==> config.mk <==
export PLATFORM = asap7
export DESIGN_NAME = store_drain_queue
export DESIGN_NICKNAME = d
export VERILOG_FILES = /design/src/rtl/core_pkg.sv /design/src/rtl/store_drain_fsm.sv /design/src/rtl/store_drain_queue.sv
export SDC_FILE = /design/constraint.sdc
export NUM_CORES = 1
export LEC_CHECK = 0
export ABC_AREA = 1
export BUFFER_PORTS_ARGS = -buffer_cell BUFx2_ASAP7_75t_R
export CAP_MARGIN = 40
export CORE_UTILIZATION = 60
export CORNER = TC
export DETAILED_ROUTE_END_ITERATION = 8
export PLACE_DENSITY_LB_ADDON = 0.25
export SYNTH_ARGS = -nofsm -noshare
export SYNTH_HDL_FRONTEND = slang
export SYNTH_SLANG_ARGS = --single-unit
==> constraint.sdc <==
# times in ps, capacitances in fF
create_clock -name clk -period 900 [get_ports clk]
set_input_delay 45 -clock clk [delete_from_list [all_inputs] [get_ports clk]]
set_output_delay 45 -clock clk [all_outputs]
set_load 1 [all_outputs]
==> src/rtl/core_pkg.sv <==
// core_pkg: funct3 width codes, store entry type and byte-lane helpers shared by the store queue and the load probe.
package core_pkg;
  localparam int ADDR_W = 32;
  localparam logic [2:0] F3_SB = 3'b000;
  localparam logic [2:0] F3_SH = 3'b001;
  localparam logic [2:0] F3_SW = 3'b010;
  typedef struct packed {
    logic [ADDR_W-1:0] addr;
    logic [31:0]       data;
    logic [3:0]        strb;
  } store_entry_t;
  typedef enum logic {IDLE, BUSY} drain_state_t;
  function automatic logic lane_ok(input logic [2:0] w, input logic [1:0] a);
    return w == F3_SB || (w == F3_SH && !a[0]) || (w == F3_SW && a == 2'b00);
  endfunction
  function automatic logic [3:0] lane_strb(input logic [2:0] w, input logic [1:0] a);
    return w == F3_SB ? 4'b0001 << a : w == F3_SH ? 4'b0011 << a : w == F3_SW ? 4'b1111 : 4'b0000;
  endfunction
  function automatic logic [31:0] lane_data(input logic [2:0] w, input logic [31:0] d);
    return w == F3_SB ? {4{d[7:0]}} : w == F3_SH ? {2{d[15:0]}} : d;
  endfunction
endpackage

==> src/rtl/store_drain_fsm.sv <==
// store_drain_fsm: drives the head store onto the req/ack write port and pops it once acked.
module store_drain_fsm
  import core_pkg::*;
#(
  parameter int AW = 32
) (
  input  logic          clk,
  input  logic          reset_n,
  input  logic          pending,
  input  logic          multi,
  input  logic [AW-1:0] head_addr,
  input  logic [31:0]   head_data,
  input  logic [3:0]    head_strb,
  input  logic          mem_ack,
  output logic          mem_req,
  output logic [AW-1:0] mem_addr,
  output logic [31:0]   mem_wdata,
  output logic [3:0]    mem_wstrb,
  output logic          pop
);
  drain_state_t state_q, state_d;
  logic          req_d;
  logic [AW-1:0] addr_d;
  logic [31:0]   data_d;
  logic [3:0]    strb_d;
  always_ff @(posedge clk or negedge reset_n) begin
    if (!reset_n) begin
      state_q   <= IDLE;
      mem_req   <= 1'b0;
      mem_addr  <= '0;
      mem_wdata <= '0;
      mem_wstrb <= '0;
    end else begin
      state_q   <= state_d;
      mem_req   <= req_d;
      mem_addr  <= addr_d;
      mem_wdata <= data_d;
      mem_wstrb <= strb_d;
    end
  end
  // BUSY with req low is the reload cycle between back-to-back writes
  always_comb begin
    state_d = state_q;
    req_d   = mem_req;
    addr_d  = mem_addr;
    data_d  = mem_wdata;
    strb_d  = mem_wstrb;
    pop     = 1'b0;
    if (state_q == IDLE ? pending : !mem_req) begin
      state_d = BUSY;
      req_d   = 1'b1;
      addr_d  = head_addr;
      data_d  = head_data;
      strb_d  = head_strb;
    end else if (state_q == BUSY && mem_ack) begin
      pop     = 1'b1;
      req_d   = 1'b0;
      state_d = multi ? BUSY : IDLE;
    end
  end
endmodule

==> src/rtl/store_drain_queue.sv <==
// store_drain_queue: in-order retired-store queue draining to data memory, with a load overlap probe.
// Define STORE_DRAIN_FORWARD_EN to add fwd_valid/fwd_data; load_hit then flags only partial overlaps.
module store_drain_queue
  import core_pkg::*;
#(
  parameter int DEPTH = 8,
  parameter int AW    = 32
) (
  input  logic          clk,
  input  logic          reset_n,
  input  logic          commit_valid,
  input  logic [AW-1:0] commit_addr,
  input  logic [31:0]   commit_data,
  input  logic [2:0]    commit_width,
  output logic          commit_ready,
  output logic          mem_req,
  output logic [AW-1:0] mem_addr,
  output logic [31:0]   mem_wdata,
  output logic [3:0]    mem_wstrb,
  input  logic          mem_ack,
  input  logic [AW-1:0] load_addr,
  input  logic [2:0]    load_width,
  output logic          load_hit,
  output logic          misalign_err,
  output logic          is_empty,
  output logic          is_full
`ifdef STORE_DRAIN_FORWARD_EN
  ,
  output logic          fwd_valid,
  output logic [31:0]   fwd_data
`endif
);
  localparam int PW = $clog2(DEPTH) + 1;
  localparam int IW = PW - 1;
  store_entry_t  q [DEPTH];
  logic [PW-1:0] wr_ptr, rd_ptr, count;
  logic [IW-1:0] idx;
  logic [3:0]    ld_strb;
  logic          push, pop, any_hit, unused;
  assign count        = wr_ptr - rd_ptr;
  assign is_full      = wr_ptr[IW] != rd_ptr[IW] && wr_ptr[IW-1:0] == rd_ptr[IW-1:0];
  assign is_empty     = count == '0;
  assign commit_ready = !is_full;
  assign push         = commit_valid && commit_ready && lane_ok(commit_width, commit_addr[1:0]);
  assign ld_strb      = lane_strb({1'b0, load_width[1:0]}, load_addr[1:0]);
  assign unused       = load_width[2];
  always_ff @(posedge clk or negedge reset_n) begin
    if (!reset_n) begin
      wr_ptr       <= '0;
      rd_ptr       <= '0;
      misalign_err <= 1'b0;
    end else begin
      wr_ptr       <= wr_ptr + PW'(push);
      rd_ptr       <= rd_ptr + PW'(pop);
      misalign_err <= commit_valid && commit_ready && !lane_ok(commit_width, commit_addr[1:0]);
    end
  end
  always_ff @(posedge clk) begin
    if (push)
      q[wr_ptr[IW-1:0]] <= '{addr: ADDR_W'({commit_addr[AW-1:2], 2'b00}),
                             data: lane_data(commit_width, commit_data),
                             strb: lane_strb(commit_width, commit_addr[1:0])};
  end
  store_drain_fsm #(.AW(AW)) u_fsm (
    .clk       (clk),
    .reset_n   (reset_n),
    .pending   (!is_empty),
    .multi     (count > PW'(1)),
    .head_addr (q[rd_ptr[IW-1:0]].addr[AW-1:0]),
    .head_data (q[rd_ptr[IW-1:0]].data),
    .head_strb (q[rd_ptr[IW-1:0]].strb),
    .mem_ack   (mem_ack),
    .mem_req   (mem_req),
    .mem_addr  (mem_addr),
    .mem_wdata (mem_wdata),
    .mem_wstrb (mem_wstrb),
    .pop       (pop)
  );
  // Walk oldest to youngest so the last match seen is the youngest store
  always_comb begin
    any_hit = 1'b0;
    idx     = '0;
`ifdef STORE_DRAIN_FORWARD_EN
    fwd_valid = 1'b0;
    fwd_data  = '0;
`endif
    for (int k = 0; k < DEPTH; k++) begin
      idx = rd_ptr[IW-1:0] + IW'(k);
      if (PW'(k) < count && q[idx].addr[AW-1:2] == load_addr[AW-1:2] && |(q[idx].strb & ld_strb)) begin
        any_hit = 1'b1;
`ifdef STORE_DRAIN_FORWARD_EN
        fwd_valid = (q[idx].strb & ld_strb) == ld_strb;
        fwd_data  = q[idx].data;
`endif
      end
    end
  end
`ifdef STORE_DRAIN_FORWARD_EN
  assign load_hit = any_hit && !fwd_valid;
`else
  assign load_hit = any_hit;
`endif
endmodule

======== Word-level counts from Yosys, hierarchy flattened ========
Memories as Yosys holds them, arrays and structs flattened.
Index checks and enable logic that the tools add are counted.
storage, ports and cells
  output and inout bits ................... 74
  bits in registers ....................... 79
  input bits .............................. 106
  logic and storage cells ................. 123
  memories kept ........................... 1
  memory bits (writable) .................. 528
memories
  name  words  width  rd ports  clocked after Yosys merged registers in  wr ports  RTL line                 text
  q     8      66     8         0                                        1         store_drain_queue.sv:35  store_entry_t q [DEPTH];
cells by class
  bitwise logic cells ..................... 8
  equality and inequality tests ........... 14
  magnitude comparators ................... 9
  add/subtract/negate cells ............... 10
  reduce and logical (&&, ||, !) cells .... 43
  shifts and indexed selects .............. 4
  mux-type cells .......................... 26
operators by type and width
  kind                                                 count
  equality test 30 bit                                 8
  two-way mux 32 bit                                   2
  AND 4 bit                                            8
  OR reduction 4 bit                                   8
  two-way mux 4 bit                                    6
  logical AND 1 bit                                    23
  two-way mux 1 bit                                    18
  < comparator 3 x 4 -> 1 bit, first input constant    4
  adder 3 bit, second input constant                   4
  adder 4 x 1 -> 4 bit                                 2
  < comparator 1 x 4 -> 1 bit, first input constant    2
  < comparator 2 x 4 -> 1 bit, first input constant    2
  left shift 1 x 2 -> 4 bit, first input constant      2
  left shift 2 x 2 -> 4 bit, first input constant      2
  adder 3 x 2 -> 3 bit, second input constant          2
  zero test 1 bit                                      5
  > comparator 4 x 1 -> 1 bit, second input constant   1
  zero test 2 bit                                      2
  zero test 4 bit                                      1
  subtractor 4 bit                                     1
  adder 3 x 1 -> 3 bit, second input constant          1
  equality test 3 x 1 -> 1 bit, second input constant  1
  equality test 3 x 2 -> 1 bit, second input constant  1
  equality test 3 bit                                  1
  other kinds (6)                                      7

======== Logic depth before layout (Yosys ltp) ========
Gate-level depths: netlist (run 1).
  depth in word-level cells ............... 15
  gate-level depth with buffers ........... 21
  mapped depth without buffers ............ 15

======== Modules after synthesis ========
From an unflattened synthesis (run 1), not the netlist that was laid out.
second synthesis, totals
  cells, all modules ...................... 6563
  area, all modules ....................... 740.052 sq um
by module, submodules not included
  module             cells an instance  times used  seq. area each (sq um)  area an instance (sq um)
  store_drain_queue  6181               1           157.377                 684.589
  store_drain_fsm    382                1           26.536                  55.462

======== Least setup slack after synthesis (run 1) ========
No wires, ideal clock.
  path kind ............................... reg-to-output
  start point ............................. register rd_ptr[0]
  end point ............................... output load_hit
  path buffers ............................ 7
  stages on the path, launching flop included .. 21
  arrival ................................. 589.6 ps
  setup slack ............................. 265.4 ps
  required time ........................... 855.0 ps
  cells stage by stage .................... DFFASRHQNx1 -> BUFx6f -> BUFx12f -> BUFx4f -> BUFx3 -> BUFx3 -> BUFx2 -> BUFx2 -> NOR2x1 -> FAx1 -> FAx1 -> INVx1 -> OR3x1 -> OAI21x1 -> NOR2x1 -> NAND2x1 -> NOR2x1 -> NAND3x1 -> OAI21x1 -> NOR2x1 -> NAND3x1
on the way
  longest elaborated chain between the ends .. 12
  elaborated cells on any way between the ends .. 65
  classes of those cells .................. add/sub (8); order compare (8); eq/ne (8); mux (8); bitwise (8); reduce/logical (24); memory (1)
RTL lines
  item                                                     RTL line                 text
  from (decl)                                              store_drain_queue.sv:36  logic [PW-1:0] wr_ptr, rd_ptr, count;
  from (signal assigned)                                   store_drain_queue.sv:54  rd_ptr <= rd_ptr + PW'(pop);
  adder 3 x 1 -> 3 bit, or another cell as far along       store_drain_queue.sv:88  idx = rd_ptr[IW-1:0] + IW'(k);
  memory read (8 x 66 bit), or another cell as far along   n/a
  equality test 30 bit, or another cell as far along       store_drain_queue.sv:89  if (PW'(k) < count && q[idx].addr[AW-1:2] == load_addr[AW-1:2] && |(q[idx].strb & ld_strb)) begin
  logical AND 1 bit or OR reduction 4 bit (tied branches)  store_drain_queue.sv:89
  logical AND 1 bit or two-way mux 1 bit (tied branches)   store_drain_queue.sv:89
  two-way mux 1 bit (6 in a row)                           store_drain_queue.sv:89
  two-way mux 1 bit *                                      store_drain_queue.sv:89
  to (decl)                                                store_drain_queue.sv:23  output logic load_hit,
Every way passes the cells marked *; elsewhere a longest branch is shown, timed or not.

======== Worst setup path in the final report (run 1) ========
  start point ............................. register rd_ptr[1]
  end point ............................... output load_hit
Same word-level chain as after synthesis.

==> flow_metrics.py, run 1 <==
metrics = {
    "status": {
        "status": "complete, but fails checks",
        "violations": "max-slew violations",
    },
    "timing": {
        "fin_skew_ps": 10.8,
        "fmax_mhz": 1140,
        "rsz0062_at_grt": "false",
        "finalCriticalPeriod_ps": 878,
        "setup_viol": 0,
        "tightest_slew_ps": 412,
        "relSlewSlack": -0.288,
        "tns_ps": 0,
        "hold_viol": 0,
        "min_period_over_period": 0.975,
        "drv_slew": 124,
    },
    "routing": {
        "ant_nets": 0,
        "wl_m2_mm": 6.55,
        "route.detailed.drc": 0,
        "dr_wl_m4_mm": 3.40,
        "num_vias": 55900,
        "drt_iter0_markers": 1138,
        "viasPerCell": 8.10,
        "first_pass_iters": 5,
        "wl_m3_mm": 8.83,
        "routedWlPerCell_um": 2.78,
        "routed_wl_mm": 19.2,
    },
    "job": {
        "max_cap_viol_count": 0,
    },
    "worst_setup_path": {
        "worstPathCellList": "BUFx10 -> XNOR2x1 -> BUFx10 -> NAND2x1 -> AND3x1 -> OAI21x1 -> NAND2x1 -> NOR2x1 -> NAND2x1 -> NOR2x1 -> NAND2x1 -> NOR3x1 -> NOR2x1 -> NAND3x1 -> BUFx2",
        "cp.arrival_ps": 833,
        "worst_setup_path_start_kind": "flop",
        "cp_common_cell": "NAND2x1",
        "cp.required_ps": 855,
        "crit_path_max_fanout": 91,
        "critPathCaptureType": "output port",
        "crit_slowest_cell": "NAND2x1",
        "path_class": "reg2out",
        "max_stage_delay_ps": 108,
    },
    "floorplanning": {
        "die_area_um2": 1370,
        "core_um2": 1220,
        "io_pins": 180,
        "die_h_um": 37.0,
        "initial_core_util": 0.604,
        "dieWidth_um": 37.0,
        "fp-row-count": 129,
    },
    "cts": {
        "cts_tree": "done",
        "clock-sinks": 605,
        "cts_buffer_depth": 3,
        "clk_pin_slew_worst_paths_ps": 18,
        "clk_latency_ps": 105,
        "numCtsBuffers": 37,
        "htree_levels": 2,
        "cts-root-buf": "BUFx8",
        "postCtsSetupRepairBufs": 0,
    },
    "yosys": {
        "yosysWarnings": 1,
        "syn_inst": 6549,
        "ys_ff_latch": 605,
        "synth.distinct_cells": 39,
        "syn-cell-area_um2": 735,
        "ys_seq_area_frac": 0.249,
        "syn_area_per_cell_um2": 0.112,
    },
    "grt": {
        "grt_max_degree": 133,
        "grt_pass1_wl_mm": 28.0,
        "grt_overflow": 0,
        "grt_pass1_vias": 48100,
        "track_usage": 0.166,
    },
    "layout": {
        "synthToLayoutAreaGrowth_pct": 3.05,
        "antenna_cells": 0,
        "drive_gt1_frac": 0.133,
        "fin_area_um2": 757,
        "nNetsFinal": 6658,
        "layout_common_cells": "NOR2x1 (1168), NAND2x1 (954), AO21x1 (763)",
        "final_common_cell": "NOR2x1",
    },
    "worst_hold_path": {
        "hp-class": "in2reg",
    },
    "place": {
        "hpwl_mm": 14.0,
        "finalWeightedCongestion": 0.688,
        "io_buffers": 176,
        "placed_area_um2": 733,
    },
}
-- worst max-delay path: cells and delay by family, from the launching register on --
kind	cells	cell delay [ps]
simple gates	10	286
buf+inv	3	122
flops	1	86
compound gates	1	15
xor+xnor	1	54
-- sequential cells by signal, summed over array words and instances (netlist names) --
register and cells:
q 528, misalign_err 1, u_fsm.state_q 1, u_fsm.mem_wdata 32, rd_ptr 4, u_fsm.mem_req 1
u_fsm.mem_addr 30, u_fsm.mem_wstrb 4, wr_ptr 4
-- cells by family after synthesis --
logic type	count (synthesis)	synth area share
AND/OR/NAND/NOR	2714	0.337
AO/OA/AOI/OAI	2155	0.312
buffers and inverters	996	0.0841
flip-flops	605	0.249
XOR/XNOR	75	0.0164
adder cells (fa/ha/maj)	2	0.000556
other	2	0.000119
-- metrics by stage --
| step | util | hold slack [ps] | cells | worst slack [ps] |
|---|---|---|---|---|
| 4_1_cts | 0.621 | 0.122 | 6898 | 139 |
| 3_5_place_dp | 0.602 | 55.0 | 6738 | 199 |
| 6_report | 0.622 | 7.19 | 6902 | 22.1 |
| 3_3_place_gp | 0.602 | 54.6 | 6736 | 200 |
| 5_1_grt | 0.622 | 3.35 | 6902 | 75.1 |
| 2_1_floorplan | - | 23.8 | 6626 | 265 |
-- synthesized netlist by cell type (all sizes together) --
library cell  number  area (um^2)
TIEHI              1       0.0437
BUF              476         38.9
DFFHQN           528          154
INV              520         22.9
AND3             170         14.9
DFFASRHQN         77         29.2
OAI21            581         67.8
XOR2              69         11.1
XNOR2              6        0.991
FA                 2        0.408
OR2               54         4.72
OR4               32         3.27
OA21              29         2.96
OR3               42         3.67
NOR2            1170          102
OA211            128         14.9
NOR3              27         4.33
NAND3            107         17.2
AO32               1        0.117
AOI21            636         74.2
TIELO              1       0.0437
AOI211             1        0.175
AO21             763         66.7
AO221             10         1.46
NAND2            954         83.5
AOI22              6        0.875
AND2             158         13.9
-- area by class of cell --
class	instances	area (um^2)
Clock inverter	16	2.48
Tie cell	79	3.46
Fill cell	6853	460
Sequential cell	605	183
Tap cell	323	9.42
Multi-Input combinational cell	4946	490
Clock buffer	52	13.0
Inverter	520	23.1
Timing Repair Buffer	361	32.8
-- routing by layer --
layer / up-vias / global-route usage / share of wire
M7: - / 0 / 0
M6: 0 / 0 / 0.00057
M5: 10 / 0.0245 / 0.022
M4: 310 / 0.0749 / 0.18
M3: 3923 / 0.319 / 0.46
M2: 30300 / 0.393 / 0.34
M1: 21300 / - / -
-- path summary, 6_finish.rpt --
| check | from | to | slack (ps) | cells past startpoint |
|---|---|---|---|---|
| setup / recovery | rd_ptr[1]$_DFF_PN0_ | load_hit | 22 | 15 |
| hold / removal | commit_addr[5] | q[0][39]$_DFFE_PP_ | 7 | 4 |
| setup reg to reg | rd_ptr[1]$_DFF_PN0_ | u_fsm.mem_addr[19]$_DFFE_PN0P_ | 184 | 10 |
| hold reg to reg | q[0][20]$_DFFE_PP_ | q[0][20]$_DFFE_PP_ | 54 | 1 |
| max in group asynchronous | reset_n | u_fsm.mem_addr[8]$_DFFE_PN0P_ | 812 | 5 |
| min in group asynchronous | reset_n | u_fsm.mem_wdata[16]$_DFFE_PN0P_ | 12 | 5 |
-- what timing repair did --
item | CTS | global route
gates resized for setup | 0 | 0
hold buffers | 92 | 0
hold endpoints to repair | 396 | 0
Power of run 1 is not shown: default switching activity piles up to over one toggle a cycle in this logic, so the estimate is an artifact.
==> inputs of run 2 (changes only) <==
--- a/config.mk
+++ b/config.mk
@@ -8,10 +8,11 @@
 export ABC_AREA = 1
 export BUFFER_PORTS_ARGS = -buffer_cell BUFx2_ASAP7_75t_R
 export CAP_MARGIN = 40
-export CORE_UTILIZATION = 60
+export CORE_UTILIZATION = 57
 export CORNER = TC
 export DETAILED_ROUTE_END_ITERATION = 8
 export PLACE_DENSITY_LB_ADDON = 0.25
+export SETUP_SLACK_MARGIN = 10.0
 export SYNTH_ARGS = -nofsm -noshare
 export SYNTH_HDL_FRONTEND = slang
 export SYNTH_SLANG_ARGS = --single-unit
==> constraint.sdc (replaced) <==
# times in ps, capacitances in fF
create_clock -name clk -period 720 [get_ports clk]
set_input_delay 36 -clock clk [delete_from_list [all_inputs] [get_ports clk]]
set_output_delay 36 -clock clk [all_outputs]
set_load 1 [all_outputs]
==> run 2 against run 1 <==
Clock skew rose by 7.3 ps. Core utilization fell by 2.0 points. Critical path depth rose by 2. Count of clock-buffer cells in the layout rose by 4. Design area rose by 1.6%. The flow now finishes without violations. Global-route usage fell by 0.67 points. Die area rose by 5.0%. Final cell count rose by 1.9%.
==> flow_metrics.py, run 2 (same netlist as run 1, synthesis figures left out) <==
metrics = {
    "status": {
        "status": "complete, no violations",
    },
    "timing": {
        "finalCriticalPeriod_ps": 712,
        "relSlewSlack": 0.144,
        "fmax_mhz": 1400,
        "min_period_over_period": 0.989,
        "tns_ps": 0,
        "tightest_slew_ps": 274,
        "drv_slew": 0,
        "fin_skew_ps": 18.0,
        "hold_viol": 0,
        "rsz0062_at_grt": "false",
        "setup_viol": 0,
        "setup_ws_ps": 7.69,
    },
    "layout": {
        "layout_common_cells": "NOR2x1 (1168), NAND2x1 (953), AO21x1 (763)",
        "antenna_cells": 0,
        "final_common_cell": "NOR2x1",
        "drive_gt1_frac": 0.149,
        "nNetsFinal": 6781,
        "synthToLayoutAreaGrowth_pct": 4.70,
        "largest_reg_flops": 528,
    },
    "worst_setup_path": {
        "path_class": "reg2out",
        "critPathCaptureType": "output port",
        "cp.arrival_ps": 676,
        "crit_path_max_fanout": 59,
        "worst_setup_path_start_kind": "flop",
        "cp.required_ps": 684,
    },
    "floorplanning": {
        "fp-row-count": 132,
        "die_area_um2": 1440,
        "dieWidth_um": 37.9,
        "io_pins": 180,
        "initial_core_util": 0.575,
        "core_um2": 1280,
        "die_h_um": 37.9,
    },
    "cts": {
        "clk_pin_slew_worst_paths_ps": 22,
        "htree_levels": 2,
        "cts-root-buf": "BUFx8",
        "numCtsBuffers": 37,
        "cts_buffer_depth": 3,
        "clk_latency_ps": 110,
        "clock-sinks": 605,
        "cts_tree": "done",
    },
    "place": {
        "finalWeightedCongestion": 0.654,
        "io_buffers": 176,
        "place_ws_ps": 104,
        "hpwl_mm": 14.2,
    },
    "routing": {
        "drt_iter0_markers": 1198,
        "route.detailed.drc": 0,
        "first_pass_iters": 5,
        "viasPerCell": 8.03,
        "routed_wl_mm": 19.5,
        "num_vias": 56500,
        "routedWlPerCell_um": 2.77,
        "ant_nets": 0,
    },
    "grt": {
        "grt_pass1_wl_mm": 28.5,
        "grt_max_degree": 127,
        "grt_overflow": 0,
        "track_usage": 0.159,
        "grt_pass1_vias": 49100,
    },
    "job": {
        "max_cap_viol_count": 0,
    },
    "worst_hold_path": {
        "hp-class": "in2reg",
    },
}
[run 2: cell count changes in the layout (fill, tap and decap cells not counted), sizes merged]
cell	delta
BUF	+127
INV	-10
CKINVDC	+4
[run 2: metrics by stage]
| step | area, um^2 | hold slack [ps] | utilization | instances |
|---|---|---|---|---|
| after floorplan | 738 | 14.8 | - | 6626 |
| after global routing | 769 | 0.961 | 0.602 | 7031 |
| after global placement | 736 | 39.0 | 0.576 | 6764 |
| final | 769 | 5.81 | 0.602 | 7031 |
| after CTS | 768 | 0.113 | 0.601 | 7022 |
| after detailed placement | 736 | 39.9 | 0.576 | 6766 |
[run 2: per-layer routing]
layer / routed length, um / part of all wire / track usage / vias to the layer above
M5: 694 / 0.036 / 0.0369 / 12
M4: 2780 / 0.14 / 0.0544 / 359
M2: 6570 / 0.34 / 0.358 / 30900
M7: 0 / 0 / 0 / -
M1: - / - / - / 21600
M6: 9 / 0.00046 / 0 / 0
M3: 9450 / 0.48 / 0.325 / 3614
[run 2: final cells by class]
cell class	count	area [um^2]
fillers	7126	509
multi-input cells	4946	490
flip-flops and latches	605	183
repair buffers	484	42.8
inverters	520	23.1
clock buffers	56	14.0
well taps	331	9.65
tie cells	79	3.46
clock inverters	10	3.32
[run 2: critical path, stage by stage, from the launching register on]
cell	delay, ps
DFFASRHQNx1	63
BUFx6f	27
INVx8	20
BUFx10	42
NAND2x1	66
AO21x1	32
AOI21x1	17
NOR2x1	40
NAND2x1	20
NAND2x1	17
NOR2x1	17
NAND2x1	18
NOR2x1	15
NAND2x1	20
NOR3x1	18
NOR2x1	17
NAND3x1	17
BUFx2	24
[run 2: final timing paths]
path,startpoint,endpoint,slack [ps],cells past startpoint
worst max register to register,rd_ptr[1]$_DFF_PN0_,q[0][57]$_DFFE_PP_,100,13
worst max-delay path,rd_ptr[0]$_DFF_PN0_,load_hit,8,17
worst min-delay path,commit_data[7],q[6][11]$_DFFE_PP_,6,4
min in group asynchronous,reset_n,u_fsm.mem_addr[3]$_DFFE_PN0P_,11,6
worst min register to register,q[6][20]$_DFFE_PP_,q[6][20]$_DFFE_PP_,55,1
max in group asynchronous,reset_n,u_fsm.mem_addr[27]$_DFFE_PN0P_,557,7
[run 2: what timing repair did]
item	in CTS	in global routing
setup buffers	4	8
setup endpoints to repair	1	1
gates resized for setup	2	4
endpoints found under the hold margin	563	0
hold buffers	186	0
pin swaps	0	0
Power of run 2 is left out for the same reason.
==> inputs of run 3 (changes only) <==
--- a/config.mk
+++ b/config.mk
@@ -5,7 +5,6 @@
 export SDC_FILE = /design/constraint.sdc
 export NUM_CORES = 1
 export LEC_CHECK = 0
-export ABC_AREA = 1
 export BUFFER_PORTS_ARGS = -buffer_cell BUFx2_ASAP7_75t_R
 export CAP_MARGIN = 40
 export CORE_UTILIZATION = 57
==> run 3 against run 2 <==
Global-route usage grew 1.7 points. Highest routed layer unchanged. Hold slack gained 0.89 ps. Critical path depth shrank 5. Setup slack gained 0.27 ps. Sequential share of layout area grew 4.4 points.
==> flow_metrics.py, run 3 <==
metrics = {
    "timing": {
        "finalCriticalPeriod_ps": 712,
        "hold_viol": 0,
        "hold-worst-slack_ps": 6.70,
        "tightest_slew_ps": 222,
        "fin_skew_ps": 11.8,
        "min_period_over_period": 0.989,
        "tns_ps": 0,
        "fmax_mhz": 1400,
        "setup_viol": 0,
        "rsz0062_at_grt": "false",
        "drv_slew": 0,
        "relSlewSlack": 0.306,
    },
    "floorplanning": {
        "die_area_um2": 1210,
        "initial_core_util": 0.572,
        "dieWidth_um": 34.8,
        "io_pins": 180,
        "core_um2": 1070,
        "die_h_um": 34.8,
        "fp-row-count": 121,
    },
    "cts": {
        "htree_levels": 2,
        "clk_latency_ps": 105,
        "cts_buffer_depth": 3,
        "cts_tree": "done",
        "cts-root-buf": "BUFx8",
        "clock-sinks": 605,
        "numCtsBuffers": 36,
        "clk_pin_slew_worst_paths_ps": 18,
    },
    "yosys": {
        "synth_area_leaders": "DFFHQNx1 (25%), AO21x1 (8.7%), OA211x2 (8.5%)",
        "syn_area_per_cell_um2": 0.119,
        "ys.flop_type": "DFFHQNx1",
        "ys_ff_latch": 605,
        "yosysTopAreaCellShare": 0.252,
        "syn-cell-area_um2": 612,
        "yosysWarnings": 1,
        "synth.top_cells.by_count": "AO21x1 (606), DFFHQNx1 (528), NAND2x1 (504), INVx1 (496), OA211x2 (444)",
        "yosysMostFrequentCell": "AO21x1",
        "yosysTopAreaCell": "DFFHQNx1",
        "syn_inst": 5152,
        "ys_async_sr_fraction": 0.127,
        "ys_seq_area_frac": 0.299,
        "synth.distinct_cells": 46,
    },
    "layout": {
        "synthToLayoutAreaGrowth_pct": 6.06,
        "largest_reg_flops": 528,
        "antenna_cells": 0,
        "drive_gt1_frac": 0.397,
        "multi_input_area_um2": 373,
        "fill_cells": 5840,
        "nNetsFinal": 5407,
        "layout_common_cells": "AO21x1 (605), DFFHQNx1 (528), NAND2x1 (501)",
        "seq_area_um2": 183,
        "final_common_cell": "AO21x1",
    },
    "status": {
        "status": "complete, no violations",
    },
    "routing": {
        "num_vias": 50500,
        "ant_nets": 0,
        "drt_iter0_markers": 1393,
        "first_pass_iters": 6,
        "dr_wl_m4_mm": 3.61,
        "routed_wl_mm": 18.5,
        "viasPerCell": 8.97,
        "wl_m3_mm": 8.28,
        "routedWlPerCell_um": 3.28,
        "wl_m2_mm": 5.93,
        "route.detailed.drc": 0,
    },
    "worst_hold_path": {
        "hp-class": "in2reg",
    },
    "place": {
        "io_buffers": 176,
        "finalWeightedCongestion": 0.744,
        "hpwl_mm": 12.3,
    },
    "grt": {
        "grt_pass1_wl_mm": 25.7,
        "grt_max_degree": 197,
        "grt_pass1_vias": 41700,
        "grt_overflow": 0,
        "track_usage": 0.176,
    },
    "worst_setup_path": {
        "critPathCaptureType": "output port",
        "worst_setup_path_start_kind": "flop",
        "crit_path_max_fanout": 67,
        "cp.required_ps": 684,
        "cp.arrival_ps": 676,
        "path_class": "reg2out",
    },
    "power_and_ir_drop": {
        "power_density_nw_per_um2": 14200,
        "peakVddDrop_uv": 7990,
        "p_leak_nw": 548,
    },
    "job": {
        "max_cap_viol_count": 0,
    },
}
==> run 3: cell count changes in the layout (fill, tap and decap cells not counted), moves of 71 or more <==
cell,previous run,this run
AND2x2,157,423
AND3x1,170,99
AO21x1,763,605
AOI21x1,636,75
NAND2x1,953,501
NAND3x1,107,8
NOR2x1,1168,124
OA211x2,128,444
OA21x2,29,405
OAI21x1,581,45
OR3x1,42,221
XNOR2x2,4,137
==> run 3: what timing repair did <==
action,CTS,global route
pin swaps,7,15
gates cloned,1,5
hold endpoints to repair,398,0
setup endpoints to repair,1,1
resized for setup,6,17
hold buffers,164,0
setup buffers,8,16
==> run 3: area by class of cell <==
class                   count  share of cell area
multi-input cells        3610               0.575
flip-flops and latches    605               0.282
repair buffers            469              0.0634
inverters                 498              0.0341
clock buffers              55              0.0224
well taps                 303              0.0136
tie cells                  79             0.00533
clock inverters            11             0.00353
==> run 3: cells by family (layout without fill, tap and decap cells) <==
logic type                 after synthesis  count (layout)  synth area share
buffers and inverters                  937            1033            0.0914
AOI/OAI and AO/OA                     1854            1854             0.333
other                                    2              79          0.000143
and+or+nand+nor                       1594            1594             0.234
xor gates and xnor gates               158             160            0.0414
adders and majority gates                2               2          0.000667
DFF                                    605             605             0.299
==> run 3: where the power goes <==
part	internal (mW)	switching, mW
clock	0.435	0.393
sequential	1.77	0.268
combinational	3.10	3.25
total	5.31	3.91
==> run 3: through the flow <==
step | instance area [um^2] | setup WS (ps) | utilization | cells | power (mW)
floorplan | 615 | 82.4 | - | 5229 | 7.25
global placement | 614 | 103 | 0.574 | 5367 | 8.06
detailed placement | 614 | 108 | 0.574 | 5367 | 8.09
CTS | 644 | 10.3 | 0.603 | 5606 | 8.97
global route | 649 | 10.8 | 0.607 | 5630 | 9.39
finish | 649 | 7.96 | 0.607 | 5630 | 9.21
==> run 3: worst paths after layout <==
path                                                start                         endpoint  slack [ps]  cells past startpoint
min in group asynchronous                         reset_n  u_fsm.mem_wdata[23]$_DFFE_PN0P_          11                      6
hold / removal                            commit_data[12]               q[4][16]$_DFFE_PP_           7                      3
max in group asynchronous                         reset_n   u_fsm.mem_addr[21]$_DFFE_PN0P_         640                      6
setup / recovery                      rd_ptr[1]$_DFF_PN0_                         load_hit           8                     12
setup reg to reg                      rd_ptr[1]$_DFF_PN0_               q[7][56]$_DFFE_PP_          99                     13
hold reg to reg            u_fsm.mem_addr[30]$_DFFE_PN0P_   u_fsm.mem_addr[30]$_DFFE_PN0P_          58                      1
==> run 3: routing by layer <==
layer | GRT usage | share of wire
M5 | 0.0325 | 0.030
M2 | 0.408 | 0.32
M4 | 0.0869 | 0.20
M7 | 0 | 0
M6 | 0.000974 | 0.0042
M3 | 0.336 | 0.45
==> run 3: worst max-delay path, cell delays in order (launching register included) <==
cell and delay [ps]:
DFFASRHQNx1 72, BUFx3 30, BUFx24 28, BUFx8 77
OA21x2 39, AO22x1 40, OA33x2 45, AND3x1 18
AND4x1 16, AND5x1 23, AO222x2 42, OR5x1 60
BUFx2 29
No activity file was read; power rests on OpenSTA's default activity.
